**src/rtl/fp_int_mul_seq.sv**
```systemverilog
// Job sequencer for one bit-serial FP16 x INT multiplier: it holds the activation,
// shifts the weight out MSB-first, then captures the product onto a valid/ready output.
module fp_int_mul_seq #(
    parameter int ACT_WIDTH = 16,
    parameter int MAX_PREC  = 8,
    parameter int EXP_WIDTH = 5,
    parameter int MAN_WIDTH = 14,
    parameter int TIMEOUT   = 24
) (
    input  logic                 clk,
    input  logic                 rst,
    input  logic                 cfg_we,
    input  logic [3:0]           cfg_precision,
    input  logic                 in_valid,
    output logic                 in_ready,
    input  logic [ACT_WIDTH-1:0] in_act,
    input  logic [MAX_PREC-1:0]  in_w,
    output logic [ACT_WIDTH-1:0] mul_act,
    output logic                 mul_w,
    output logic                 mul_valid,
    output logic [3:0]           mul_precision,
    input  logic                 mul_sign,
    input  logic [EXP_WIDTH-1:0] mul_exp,
    input  logic [MAN_WIDTH-1:0] mul_mantissa,
    input  logic                 mul_start_acc,
    output logic                 out_valid,
    input  logic                 out_ready,
    output logic                 out_sign,
    output logic [EXP_WIDTH-1:0] out_exp,
    output logic [MAN_WIDTH-1:0] out_mantissa,
    output logic                 busy,
    output logic                 err_cfg,
    output logic                 err_timeout
);

    localparam int CNT_W = (MAX_PREC > 1) ? $clog2(MAX_PREC) : 1;
    localparam int WD_W  = $clog2(TIMEOUT + 1);

    typedef enum logic [1:0] {IDLE, SHIFT, WAIT} state_t;

    state_t              state, state_nxt;
    logic [MAX_PREC-1:0] w_lat;
    logic [CNT_W-1:0]    cnt;
    logic [CNT_W-1:0]    cnt_init;
    logic [WD_W-1:0]     wd;
    logic                accept, last_bit, capture, expire, cfg_ok, cfg_bad;

    assign in_ready = (state == IDLE) && !out_valid && !cfg_we;
    assign busy     = (state != IDLE);
    assign cnt_init = CNT_W'(mul_precision - 4'd1);

    always_ff @(posedge clk or posedge rst) begin
        if (rst) state <= IDLE;
        else     state <= state_nxt;
    end

    always_comb begin
        // NOTE: every signal gets a default before the case so no path leaves one unassigned (no latches).
        state_nxt = state;
        accept    = 1'b0;
        last_bit  = 1'b0;
        capture   = 1'b0;
        expire    = 1'b0;
        cfg_ok    = 1'b0;
        cfg_bad   = 1'b0;
        case (state)
            IDLE: begin
                if (cfg_we) begin
                    if (cfg_precision != 4'd0 && int'(cfg_precision) <= MAX_PREC) cfg_ok = 1'b1;
                    else                                                          cfg_bad = 1'b1;
                end else if (in_valid && in_ready) begin
                    accept    = 1'b1;
                    state_nxt = SHIFT;
                end
            end
            SHIFT: begin
                last_bit = (cnt == '0);
                // A result strobe is only meaningful once the final weight bit is on the wire.
                if (last_bit) begin
                    capture   = mul_start_acc;
                    state_nxt = mul_start_acc ? IDLE : WAIT;
                end
            end
            WAIT: begin
                if (mul_start_acc) begin
                    capture   = 1'b1;
                    state_nxt = IDLE;
                end else if (wd == WD_W'(TIMEOUT - 1)) begin
                    expire    = 1'b1;
                    state_nxt = IDLE;
                end
            end
            default: state_nxt = IDLE;
        endcase
    end

    // NOTE: sequential state uses non-blocking assignments so every register samples pre-edge values.
    always_ff @(posedge clk or posedge rst) begin
        if (rst) begin
            mul_act       <= '0;
            mul_w         <= 1'b0;
            mul_valid     <= 1'b0;
            mul_precision <= 4'd4;
            w_lat         <= '0;
            cnt           <= '0;
            wd            <= '0;
            out_valid     <= 1'b0;
            out_sign      <= 1'b0;
            out_exp       <= '0;
            out_mantissa  <= '0;
            err_cfg       <= 1'b0;
            err_timeout   <= 1'b0;
        end else begin
            if (cfg_ok)  mul_precision <= cfg_precision;
            if (cfg_bad) err_cfg       <= 1'b1;

            if (accept) begin
                mul_act   <= in_act;
                w_lat     <= in_w;
                cnt       <= cnt_init;
                mul_valid <= 1'b1;
                mul_w     <= in_w[cnt_init];
            end

            if (state == SHIFT) begin
                if (last_bit) begin
                    mul_valid <= 1'b0;
                    mul_w     <= 1'b0;
                    wd        <= '0;
                end else begin
                    cnt   <= cnt - CNT_W'(1);
                    mul_w <= w_lat[cnt - CNT_W'(1)];
                end
            end

            if (state == WAIT && !capture && !expire) wd <= wd + WD_W'(1);

            if (capture) begin
                out_valid    <= 1'b1;
                out_sign     <= mul_sign;
                out_exp      <= mul_exp;
                out_mantissa <= mul_mantissa;
            end else if (out_valid && out_ready) begin
                out_valid <= 1'b0;
            end

            if (expire) err_timeout <= 1'b1;
        end
    end

endmodule

```
**config.mk**
```make
export PLATFORM = asap7
export DESIGN_NAME = fp_int_mul_seq
export DESIGN_NICKNAME = d
export VERILOG_FILES = /design/src/rtl/fp_int_mul_seq.sv
export SDC_FILE = /design/constraint.sdc
export NUM_CORES = 1
export LEC_CHECK = 0
export BUFFER_PORTS_ARGS = -buffer_cell BUFx4_ASAP7_75t_R
export CAP_MARGIN = 20
export CELL_PAD_IN_SITES_DETAIL_PLACEMENT = 1
export CELL_PAD_IN_SITES_GLOBAL_PLACEMENT = 1
export CORE_AREA = 1.2 1.2 10.5 12.5
export CORNER = TC
export DETAILED_ROUTE_END_ITERATION = 8
export DIE_AREA = 0 0 11.7 13.7
export PLACE_DENSITY = 0.86
export SETUP_SLACK_MARGIN = 30.0
export SKIP_CTS_REPAIR_TIMING = 1
export SYNTH_ARGS = -nofsm -noshare
export SYNTH_HDL_FRONTEND = slang
export SYNTH_SLANG_ARGS = --single-unit
```
**constraint.sdc**
```tcl
# times in ps, capacitances in fF
create_clock -name clk -period 650 [get_ports clk]
set_input_delay 32.5 -clock clk [delete_from_list [all_inputs] [get_ports clk]]
set_output_delay 32.5 -clock clk [all_outputs]
set_load 1 [all_outputs]
```
# Word level (Yosys, flattened, before mapping)
# Index checks and enable logic that the tools add are counted.
[word_totals] inputBits=54 regBits=63
[classes] n_reduce_logical=21 n_mux=41 order_cmp=3 eq_ne=7 add_sub_neg=3
[op_table] cell="two-way mux 1 bit" count=25
[op_table] cell="two-way mux 5 bit" count=3
[op_table] cell="two-way mux 2 bit" count=6
[op_table] cell="nonzero test 2 bit" count=5
[op_table] cell="two-way mux 3 bit" count=3
[op_table] cell="less-than comparator 3 x 4 -> 1 bit (second input constant)" count=2
[op_table] cell="logical AND 1 bit" count=7
[op_table] cell="binary-select mux 1 bit (select 3 bit)" count=2
[op_table] cell="case mux 2 bit (3 select lines)" count=1
[op_table] cell="subtractor 3 x 1 -> 3 bit (second input constant)" count=2
[op_table] cell="adder 5 x 1 -> 5 bit (second input constant)" count=1
[op_table] cell="== test 5 bit (second input constant)" count=1
[op_table] cell="<= comparator 4 bit (second input constant)" count=1
[op_table] cell="zero test 1 bit" count=4
[op_table] cell="inequality test 2 bit (second input constant)" count=2
[op_table] cell="AND reduction 4 bit" count=1
[op_table] cell="nonzero test 4 bit" count=1
[op_table] cell="zero test 3 bit" count=1
[op_table] cell="inequality test 3 bit (second input constant)" count=1
[op_table] cell="== test 2 x 1 -> 1 bit (second input constant)" count=1
[op_table] cell="== test 2 bit (second input constant)" count=1
[op_table] cell="zero test 2 bit" count=1
[op_table] cell="inequality test 2 x 1 -> 1 bit (second input constant)" count=1
[op_table] cell="case mux 1 bit (2 select lines)" count=1
[op_table] cell="AND reduction 2 bit" count=1

# Logic depth before layout (Yosys ltp)
# Gate-level depths: netlist of run 1.
[logic_depth] ltp_word=10 depth_mapped=7

# Worst setup path before layout of run 1
# Ideal clock, no wire load.
[synth_path] path_kind="register -> register" start="reg state[0]" end="reg out_exp[0]" setup_ps=18.8 stages_incl_launch_ff=7 setup_slack_ps=378.4 path_buffers=1 arrival_time_ps=252.7 path_cell_list="DFFASRHQNx1 -> INVx1 -> AND4x2 -> OAI21x1 -> BUFx3 -> NAND2x1 -> OA21x2"
[synth_between] elab_chain_len=2
[synth_rtl] item="start: declaration" line_no="41" rtl="state_t state, state_nxt;"
[synth_rtl] item="start signal: assignment" line_no="54" rtl="else state <= state_nxt;"
[synth_rtl] item="== test 2 bit / == test 2 x 1 -> 1 bit (equally long branches)" line_no="66" rtl="case (state)"
[synth_rtl] item="case mux 1 bit (2 select lines) (*)" line_no="66"
[synth_rtl] item="end signal: assignment" line_no="141" rtl="out_exp <= mul_exp;"
[synth_rtl] item="end: declaration" line_no="29" rtl="output logic [EXP_WIDTH-1:0] out_exp,"
# Every way passes the cells marked *; elsewhere a longest branch is shown, timed or not.
# A chain may end at the register's enable or synchronous reset.

# Worst setup path after layout of run 1
[layout_path] start="reg state[1]" end="reg cnt[0]"
[layout_between] elab_chain_len=10
[layout_rtl] item="zero test 2 bit" line_no="48, 66"
[layout_rtl] item="logical AND 1 bit (2 in a row)" line_no="48" rtl="assign in_ready = (state == IDLE) && !out_valid && !cfg_we;"
[layout_rtl] item="logical AND 1 bit" line_no="71" rtl="end else if (in_valid && in_ready) begin"
[layout_rtl] item="two-way mux 1 bit" line_no="71"
[layout_rtl] item="two-way mux 1 bit" line_no="68" rtl="if (cfg_we) begin"
[layout_rtl] item="two-way mux 1 bit" line_no="66"
[layout_rtl] item="two-way mux 3 bit" line_no="117" rtl="if (accept) begin"
[layout_rtl] item="two-way mux 3 bit" line_no="126" rtl="if (last_bit) begin"
[layout_rtl] item="two-way mux 3 bit (*)" line_no="125" rtl="if (state == SHIFT) begin"
[layout_rtl] item="end signal: assignment" line_no="120" rtl="cnt <= cnt_init;"
[layout_rtl] item="end signal: assignment" line_no="131" rtl="cnt <= cnt - CNT_W'(1);"
[layout_rtl] item="end: declaration" line_no="43" rtl="logic [CNT_W-1:0] cnt;"
# Marked as above.

==> impl_metrics.yaml, run 1 <==
status:
  status: "finished, final reports clean"
routing:
  wl_m2_um: 372
  drt-vias-per-instance: 5.867
  vias: 3479
  wire_per_inst_um: 1.838
  routed_wl_mm: 1.090
  drc: 0
  wl_m4_um: 106
  wl_m3_um: 547
  dr.pass1.iters: 3
  drt_iter0_markers: 57
  drtAntennaViolNets: 0
power_and_ir_drop:
  ir_drop_uv: 2882
  seq_power_share: 0.366
  p_switching_mw: 0.1960
  power.leakage_nw: 47.74
  p_int_mw: 0.4076
  p_clk_frac: 0.160
  total_power_mw: 0.6037
  cellPowerDensity_nw_per_um2: 9531
  comb_power_share: 0.474
  swShare: 0.3247
synth:
  synth_commonest_cells: "62 x DFFASRHQNx1, 59 x INVx1, 53 x OA21x2, 33 x NAND2x1, 20 x AO21x1"
  yosys-top-cells-area: "DFFASRHQNx1 53%, OA21x2 12%, NAND2x1 6.5%"
  synth_area_leader_cell: "DFFASRHQNx1"
  synthDistinctLibCells: 28
  synthFlopType: "DFFASRHQNx1"
  synth_most_common_cell: "DFFASRHQNx1"
  synth_area_um2: 44.24
  synth_top_area_frac: 0.5313
  syn_inst: 308
  ys_seq_elements: 62
  syn_avg_cell_area_um2: 0.1436
  seq_area_frac_synth: 0.5313
  yosys_warnings: 1
  async_flop_share: 1.000
sta:
  fin_crit_sh: 0.5188
  slew_viol_final: 0
  final_hold_viol_count: 0
  setup_viol_count_final: 0
  rsz0062_at_grt: "no"
  maxSlewHeadroom: 0.5805
  min_period_ps: 337.2
  holdWs_ps: 5.833
  skew_ps: 3.683
  fmax_ghz: 2.965
  finalSetupTns_ps: 0
  worst_slew_pin_slew_ps: 134.2
clock_network:
  cts_tree: "done"
  cts_sinks: 62
  cts.reportedPaths.clkPinSlew_ps: 20
  htree_levels: 3
  numCtsBuffers: 9
  insertion_delay_ps: 61
  clock_path_buffers: 2
  cts_root_buffer: "BUFx4"
floorplanning:
  design.die.area_um2: 160.3
  die_h_um: 13.70
  die_w_um: 11.70
  core_um2: 102.2
  io_pins: 101
  initial_core_util: 0.4328
  fp-row-count: 41
place:
  dp.final_hpwl_um: 783.1
  dp_cells: 543
  place_area_um2: 58.83
  gp_congestion: 0.5345
  portBuffers: 100
setup_path:
  crit_type: "flip-flop to flip-flop"
  cp-startpoint: "state[1]$_DFFE_PP0P_"
  endpoint_kind: "flip-flop"
  r2r-end: "cnt[0]$_DFF_PP0_"
  rr_startpoint: "state[1]$_DFFE_PP0P_"
  crit_end: "cnt[0]$_DFF_PP0_"
  reg2reg_slack_ps: 313
  arrival_ps: 383
  path_max_fanout: 40
  cp.required_ps: 696
  ff2ff_path_depth: 6
  start_kind: "flip-flop"
finish:
  nets: 560
  diodes: 0
  area_growth_pct: 43.18
  final_cells: 593
  drive_above_1_share: 0.4638
  fin_area_um2: 63.34
grt:
  grt_pass1_vias: 3300
  grt_pass1_wl_mm: 1.647
  grt_max_degree: 44
  track_usage: 0.07955
  grt.overflow.total: 0
job:
  maxCapViolCount: 0
min_path:
  hold_depth: 3
  hp-class: "input pin to flip-flop"
-- cell usage in the layout (no fill, tap or decap), types with 3 or more instances in the layout --
cell | netlist | final
OAI22x1 | 3 | 3
DFFASRHQNx1 | 62 | 62
BUFx4 | 0 | 109
OR3x1 | 7 | 7
NAND2x1 | 33 | 33
TIEHIx1 | 1 | 62
OR2x2 | 17 | 17
INVx1 | 59 | 58
BUFx10 | 0 | 3
BUFx3 | 5 | 3
BUFx2 | 5 | 35
NOR2x1 | 4 | 4
OAI21x1 | 10 | 10
AND3x1 | 6 | 6
OA21x2 | 53 | 53
AND2x2 | 5 | 5
AO21x1 | 20 | 20
-- power by group through the flow --
| stage | Combinational [mW] | Clock (mW) | Sequential (mW) |
|---|---|---|---|
| after floorplan | 0.196 | 0 | 0.215 |
| after global placement | 0.279 | 0 | 0.222 |
| after detailed placement | 0.282 | 0 | 0.223 |
| after CTS | 0.284 | 0.0970 | 0.221 |
| after global routing | 0.301 | 0.101 | 0.224 |
| final | 0.286 | 0.0967 | 0.221 |
-- how the worst min path moves through the flow --
| stage | start | slack [ps] | endpoint |
|---|---|---|---|
| CTS | out_ready | -17 | out_valid$_DFFE_PP0P_ |
| detailed placement | out_ready | 52 | out_valid$_DFFE_PP0P_ |
| floorplan | out_ready | 29 | out_valid$_DFFE_PP0P_ |
| global placement | out_ready | 52 | out_valid$_DFFE_PP0P_ |
| global route | mul_start_acc | 3 | state[1]$_DFFE_PP0P_ |
| finish | mul_start_acc | 6 | state[1]$_DFFE_PP0P_ |
-- layout make-up --
cell class / instances / area (µm²)
multi-input combinational: 174 / 17.10
clock buffer: 15 / 1.954
sequential: 62 / 23.50
tie: 62 / 2.712
clock inverter: 1 / 0.07290
inverter: 60 / 2.654
timing repair buffer: 137 / 12.95
tap: 82 / 2.391
fill: 786 / 38.88
-- routing by layer --
layer  up-vias  part of all wire  GRT usage
M7           -                 0          0
M1        1314                 -          -
M6           0                 0          0
M4          62             0.097    0.02651
M5           0             0.058    0.04144
M3         208              0.50     0.1570
M2        1895              0.34     0.1665
-- flip-flops by register name, summed over array words and instances, names as in the netlist --
name and flops:
out_sign 1, mul_w 1, err_timeout 1, out_valid 1
out_exp 5, out_mantissa 14, mul_valid 1, mul_precision 4
mul_act 16, err_cfg 1, cnt 3, w_lat 7
state 2, wd 5
-- worst max-delay path: stages, from the launching register on --
cell         delay (ps)
DFFASRHQNx1          96
NAND2x2              24
OR4x1                22
BUFx3                58
INVx2                54
OA211x2              50
NOR3x1               14
-- through the flow --
stage | util | worst slack [ps]
3_3_place_gp | 0.5755 | 319.0
6_report | 0.6196 | 312.8
2_1_floorplan | - | 378.4
4_1_cts | 0.5954 | 311.0
5_1_grt | 0.6196 | 297.8
3_5_place_dp | 0.5755 | 310.0
-- logic make-up after synthesis --
logic type	share of synthesized area
AO/OA/AOI/OAI	0.2146
XOR/XNOR	0.01088
buffers and inverters	0.08108
flip-flops	0.5313
other	0.0009888
AND/OR/NAND/NOR	0.1612
No activity file was read; power rests on OpenSTA's default activity.
==> run 2: changes to the inputs <==
--- a/config.mk
+++ b/config.mk
@@ -5,15 +5,16 @@
 export SDC_FILE = /design/constraint.sdc
 export NUM_CORES = 1
 export LEC_CHECK = 0
+export ABC_AREA = 1
 export BUFFER_PORTS_ARGS = -buffer_cell BUFx4_ASAP7_75t_R
 export CAP_MARGIN = 20
 export CELL_PAD_IN_SITES_DETAIL_PLACEMENT = 1
 export CELL_PAD_IN_SITES_GLOBAL_PLACEMENT = 1
-export CORE_AREA = 1.2 1.2 10.5 12.5
+export CORE_AREA = 1.2 1.2 11.5 13.7
 export CORNER = TC
 export DETAILED_ROUTE_END_ITERATION = 8
-export DIE_AREA = 0 0 11.7 13.7
-export PLACE_DENSITY = 0.86
+export DIE_AREA = 0 0 12.7 14.9
+export PLACE_DENSITY = 0.78
 export SETUP_SLACK_MARGIN = 30.0
 export SKIP_CTS_REPAIR_TIMING = 1
 export SYNTH_ARGS = -nofsm -noshare
==> constraint.sdc (replaced) <==
# times in ps, capacitances in fF
create_clock -name clk -period 270 [get_ports clk]
set_input_delay 13.5 -clock clk [delete_from_list [all_inputs] [get_ports clk]]
set_output_delay 13.5 -clock clk [all_outputs]
set_load 1 [all_outputs]
==> run 2 against run 1 <==
Effect of this change: non-clock buffer count grew 81; sequential share of layout area shrank 3.9 points; sequential cell count grew 1; cell count grew 17%; cell area grew 13%; critical endpoint is now out_mantissa[13]$_DFFE_PP0P_; via count grew 11%; worst setup slack lost 300 ps; count of clock-buffer cells in the layout shrank 2; register-to-register slack lost 300 ps; clock power grew 110%.
==> impl_metrics.yaml, run 2 <==
status:
  status: "finished, final reports clean"
floorplanning:
  core_um2: 124.0
  initial_core_util: 0.3753
  io_pins: 101
  die_w_um: 12.70
  fp-row-count: 45
  design.die.area_um2: 189.2
  die_h_um: 14.90
finish:
  final_cells: 693
  diodes: 0
  top_regs: "mul_act: 16 flops, out_mantissa: 14 flops, w_lat: 8 flops"
  drive_above_1_share: 0.4577
  fin_area_um2: 71.84
  mostFrequentLayoutCells: "109 x BUFx4, 84 x BUFx2, 63 x DFFASRHQNx1, 63 x TIEHIx1, 60 x INVx1"
  largest_reg_flops: 16
  mostFrequentLayoutCell: "BUFx4"
  area_growth_pct: 54.36
  largest_register: "mul_act"
  final_util: 0.5793
  nets: 655
synth:
  seq_area_frac_synth: 0.5132
  yosys_warnings: 1
  synth_area_um2: 46.54
  ys_seq_elements: 63
  synth_top_area_frac: 0.5132
  synthDistinctLibCells: 28
  synth_commonest_cells: "63 x DFFASRHQNx1, 62 x INVx1, 36 x NAND2x1, 31 x AO21x1, 26 x AND3x1"
  synthFlopType: "DFFASRHQNx1"
  synth_area_leader_cell: "DFFASRHQNx1"
  yosys-top-cells-area: "DFFASRHQNx1 51%, NAND2x1 6.8%, AO21x1 5.8%"
  async_flop_share: 1.000
  synth_most_common_cell: "DFFASRHQNx1"
  syn_inst: 327
  syn_avg_cell_area_um2: 0.1423
min_path:
  hp-class: "input pin to flip-flop"
  min-delay-start: "in_act[1]"
  hold_end: "mul_act[1]$_DFFE_PP0P_"
  hold_depth: 4
sta:
  fmax_ghz: 3.950
  fin_ws_ps: 16.83
  maxSlewHeadroom: 0.7058
  worst_slew_pin_slew_ps: 94.14
  rsz0062_at_grt: "yes"
  skew_ps: 4.229
  slew_viol_final: 0
  setup_viol_count_final: 0
  holdWs_ps: 7.223
  finalSetupTns_ps: 0
  final_hold_viol_count: 0
  min_period_ps: 253.2
  fin_crit_sh: 0.9377
setup_path:
  critical_path.max_stage_delay_ps: 72
  cp.required_ps: 315
  crit_type: "flip-flop to flip-flop"
  reg2reg_slack_ps: 17
  path_cells: "BUFx3 -> NOR2x2 -> AND2x4 -> OAI21x1 -> BUFx10 -> NAND2x1 -> OA21x2"
  rr_startpoint: "state[0]$_DFFE_PP0P_"
  endpoint_kind: "flip-flop"
  ff2ff_path_depth: 7
  arrival_ps: 298
  path_max_fanout: 6
  start_kind: "flip-flop"
  crit_slowest_cell: "DFFASRHQNx1"
  r2r-end: "out_mantissa[13]$_DFFE_PP0P_"
place:
  place_area_um2: 61.48
  dp.final_hpwl_um: 822.8
  place_worst_setup_slack_ps: 18.85
  gp_congestion: 0.5325
  dp_cells: 572
  portBuffers: 100
routing:
  drtAntennaViolNets: 0
  wire_per_inst_um: 1.808
  drt-vias-per-instance: 5.550
  drc: 0
  dr.pass1.iters: 4
  vias: 3846
  wl_m3_um: 675
  drt_iter0_markers: 32
  routed_wl_mm: 1.253
  wl_m2_um: 420
  wl_m4_um: 71
power_and_ir_drop:
  total_power_mw: 1.560
  power.leakage_nw: 55.82
  cellPowerDensity_nw_per_um2: 21720
  ir_drop_uv: 6125
clock_network:
  cts_tree: "done"
  cts.reportedPaths.clkPinSlew_ps: 20
  cts_sinks: 63
  htree_levels: 3
  cts_root_buffer: "BUFx4"
  numCtsBuffers: 9
  insertion_delay_ps: 62
  clock_path_buffers: 2
grt:
  grt_pass1_wl_mm: 1.683
  grt_max_degree: 42
  track_usage: 0.06928
  grt_pass1_vias: 3449
  grt.overflow.total: 0
job:
  maxCapViolCount: 0
==> run 2: metal layers <==
| layer | GRT usage | up-vias | part of all wire |
|---|---|---|---|
| M1 | - | 1505 | - |
| M2 | 0.1269 | 2091 | 0.34 |
| M3 | 0.1460 | 167 | 0.54 |
| M4 | 0.02667 | 83 | 0.057 |
| M5 | 0.03788 | 0 | 0.068 |
| M6 | 0 | 0 | 0 |
| M7 | 0 | - | 0 |
==> run 2: final cells by class <==
class | instances | area (µm²)
Sequential cell | 63 | 23.88
Inverter | 63 | 2.799
Fill cell | 943 | 52.17
Multi-Input combinational cell | 183 | 18.36
Tie cell | 63 | 2.756
Tap cell | 90 | 2.624
Timing Repair Buffer | 218 | 19.77
Clock buffer | 13 | 1.648
==> run 2: worst max-delay path, delay by kind of cell (launching register included) <==
kind / cells / cell delay (ps)
and+or+nand+nor: 3 / 51
DFF: 1 / 72
buffers and inverters: 2 / 65
AOI/OAI and AO/OA: 2 / 45
==> run 2: cell families (layout without fill, tap and decap cells) <==
kind of cell	Yosys count	after routing	synth area share
xor gates and xnor gates	5	5	0.01723
buffers and inverters	80	294	0.09430
AOI/OAI and AO/OA	80	80	0.1789
other	1	63	0.0009398
and+or+nand+nor	98	98	0.1955
DFF	63	63	0.5132
==> run 2: power by group <==
group          internal, mW  switching [mW]
combinational         0.463           0.371
sequential            0.441          0.0804
clock                 0.112          0.0918
total                  1.02           0.544
==> run 2: worst max path at each step <==
stage / endpoint / start
6_report: out_mantissa[13]$_DFFE_PP0P_ / state[0]$_DFFE_PP0P_
3_5_place_dp: mul_valid$_DFF_PP0_ / state[0]$_DFFE_PP0P_
3_3_place_gp: state[1]$_DFFE_PP0P_ / wd[1]$_DFFE_PP0P_
4_1_cts: in_ready / state[0]$_DFFE_PP0P_
5_1_grt: out_mantissa[13]$_DFFE_PP0P_ / state[0]$_DFFE_PP0P_
2_1_floorplan: wd[2]$_DFFE_PP0P_ / wd[0]$_DFFE_PP0P_
==> run 3: changes to the inputs <==
--- a/config.mk
+++ b/config.mk
@@ -14,9 +14,10 @@
 export CORNER = TC
 export DETAILED_ROUTE_END_ITERATION = 8
 export DIE_AREA = 0 0 12.7 14.9
-export PLACE_DENSITY = 0.78
+export PLACE_DENSITY_LB_ADDON = 0.1
 export SETUP_SLACK_MARGIN = 30.0
 export SKIP_CTS_REPAIR_TIMING = 1
+export SLEW_MARGIN = 20
 export SYNTH_ARGS = -nofsm -noshare
 export SYNTH_HDL_FRONTEND = slang
 export SYNTH_SLANG_ARGS = --single-unit
==> run 3 against run 2 <==
Effect of this change: total power barely moved; critical path depth did not move; first-iteration DRC count rose by 94%; largest power group unchanged; critical path type unchanged.
==> impl_metrics.yaml, run 3 (synthesized netlist as in run 2, its figures left out) <==
clock_network:
  numCtsBuffers: 9
  cts_sinks: 63
  htree_levels: 3
  clock_path_buffers: 2
  cts_root_buffer: "BUFx4"
  cts.reportedPaths.clkPinSlew_ps: 21
  cts_tree: "done"
  insertion_delay_ps: 61
finish:
  mostFrequentLayoutCell: "BUFx4"
  mostFrequentLayoutCells: "109 x BUFx4, 87 x BUFx2, 63 x DFFASRHQNx1, 63 x TIEHIx1, 60 x INVx1"
  largest_register: "mul_act"
  top_regs: "mul_act: 16 flops, out_mantissa: 14 flops, w_lat: 8 flops"
  area_growth_pct: 56.17
  final_cells: 697
  largest_reg_flops: 16
  diodes: 0
  drive_above_1_share: 0.4778
  nets: 656
grt:
  grt_pass1_wl_mm: 1.649
  track_usage: 0.06690
  grt_max_degree: 42
  grt_pass1_vias: 3412
  grt.overflow.total: 0
min_path:
  hp-class: "input pin to asynchronous set/reset pin"
setup_path:
  endpoint_kind: "flip-flop"
  ff2ff_path_depth: 7
  path_max_fanout: 10
  cp.required_ps: 313
  arrival_ps: 289
  start_kind: "flip-flop"
  crit_type: "flip-flop to flip-flop"
job:
  maxCapViolCount: 0
sta:
  fin_crit_sh: 0.9120
  holdWs_ps: 6.813
  maxSlewHeadroom: 0.7251
  rsz0062_at_grt: "yes"
  setup_viol_count_final: 0
  worst_slew_pin_slew_ps: 87.97
  slew_viol_final: 0
  skew_ps: 3.678
  final_hold_viol_count: 0
  fmax_ghz: 4.061
  min_period_ps: 246.2
status:
  status: "finished, final reports clean"
routing:
  drc: 0
  drt_iter0_markers: 62
  routed_wl_mm: 1.123
  wire_per_inst_um: 1.611
  drt-vias-per-instance: 5.422
  vias: 3779
  dr.pass1.iters: 3
  drtAntennaViolNets: 0
floorplanning:
  core_um2: 124.0
  fp-row-count: 45
  die_w_um: 12.70
  initial_core_util: 0.3753
  die_h_um: 14.90
  io_pins: 101
  design.die.area_um2: 189.2
place:
  portBuffers: 100
  dp.final_hpwl_um: 789.4
  gp_congestion: 0.5346
  dp_cells: 573
power_and_ir_drop:
  power.leakage_nw: 57.64
  ir_drop_uv: 6059
  cellPowerDensity_nw_per_um2: 21480
-- run 3: changes by cell type in the layout (fill, tap and decap cells not counted), sizes merged --
cell  before  now
BUF      231  233
INV       63   65
-- run 3: worst paths after layout --
check | from | to | slack [ps]
worst max-delay path | cnt[2]$_DFF_PP0_ | out_mantissa[11]$_DFFE_PP0P_ | 24
worst min-delay path | rst | out_mantissa[2]$_DFFE_PP0P_ | 7
worst max register to register | cnt[2]$_DFF_PP0_ | out_mantissa[11]$_DFFE_PP0P_ | 24
worst min register to register | err_timeout$_DFFE_PP0P_ | err_timeout$_DFFE_PP0P_ | 56
max in group asynchronous | rst | mul_act[10]$_DFFE_PP0P_ | 169
min in group clk | in_act[3] | mul_act[3]$_DFFE_PP0P_ | 8
-- run 3: worst max-delay path: stages, from the launching register on --
cell         delay, ps
DFFASRHQNx1         70
AND3x4              34
AND2x4              21
OAI21x1             18
BUFx3               27
BUFx12f             22
NAND2x1             12
OA21x2              23
-- run 3: per-stage QoR --
step / total power [mW] / setup TNS (ps) / setup WS (ps) / instance area, µm² / util
after detailed placement: 1.265 / 0 / 18.66 / 61.51 / 0.4961
after CTS: 1.462 / -1.286 / -1.286 / 63.19 / 0.5096
after floorplan: 1.044 / 0 / 28.38 / 49.28 / -
after global placement: 1.256 / 0 / 22.92 / 61.51 / 0.4961
final: 1.561 / 0 / 23.76 / 72.68 / 0.5861
after global routing: 1.628 / 0 / 15.84 / 72.68 / 0.5861
-- run 3: per-layer routing --
| layer | vias to the layer above | GRT usage | wire, µm | share of wire |
|---|---|---|---|---|
| M6 | 0 | 0 | 0 | 0 |
| M5 | 0 | 0.03430 | 69 | 0.061 |
| M3 | 158 | 0.1323 | 553 | 0.49 |
| M1 | 1510 | - | - | - |
| M4 | 70 | 0.02313 | 70 | 0.062 |
| M2 | 2041 | 0.1378 | 430 | 0.38 |
| M7 | - | 0 | 0 | 0 |
-- run 3: cell type report --
class,count,area [µm²]
clock inverter,2,0.1604
tie,63,2.756
clock buffer,14,1.516
tap,90,2.624
timing repair buffer,219,20.00
inverter,63,2.799
fill,963,51.32
sequential,63,23.88
multi-input combinational,183,18.94
-- run 3: where the power goes --
| part | switching (mW) | total (mW) | leakage [nW] | internal [mW] |
|---|---|---|---|---|
| clock | 0.0958 | 0.197 | 2.00 | 0.101 |
| sequential | 0.0876 | 0.529 | 11.1 | 0.441 |
| combinational | 0.363 | 0.835 | 44.5 | 0.472 |
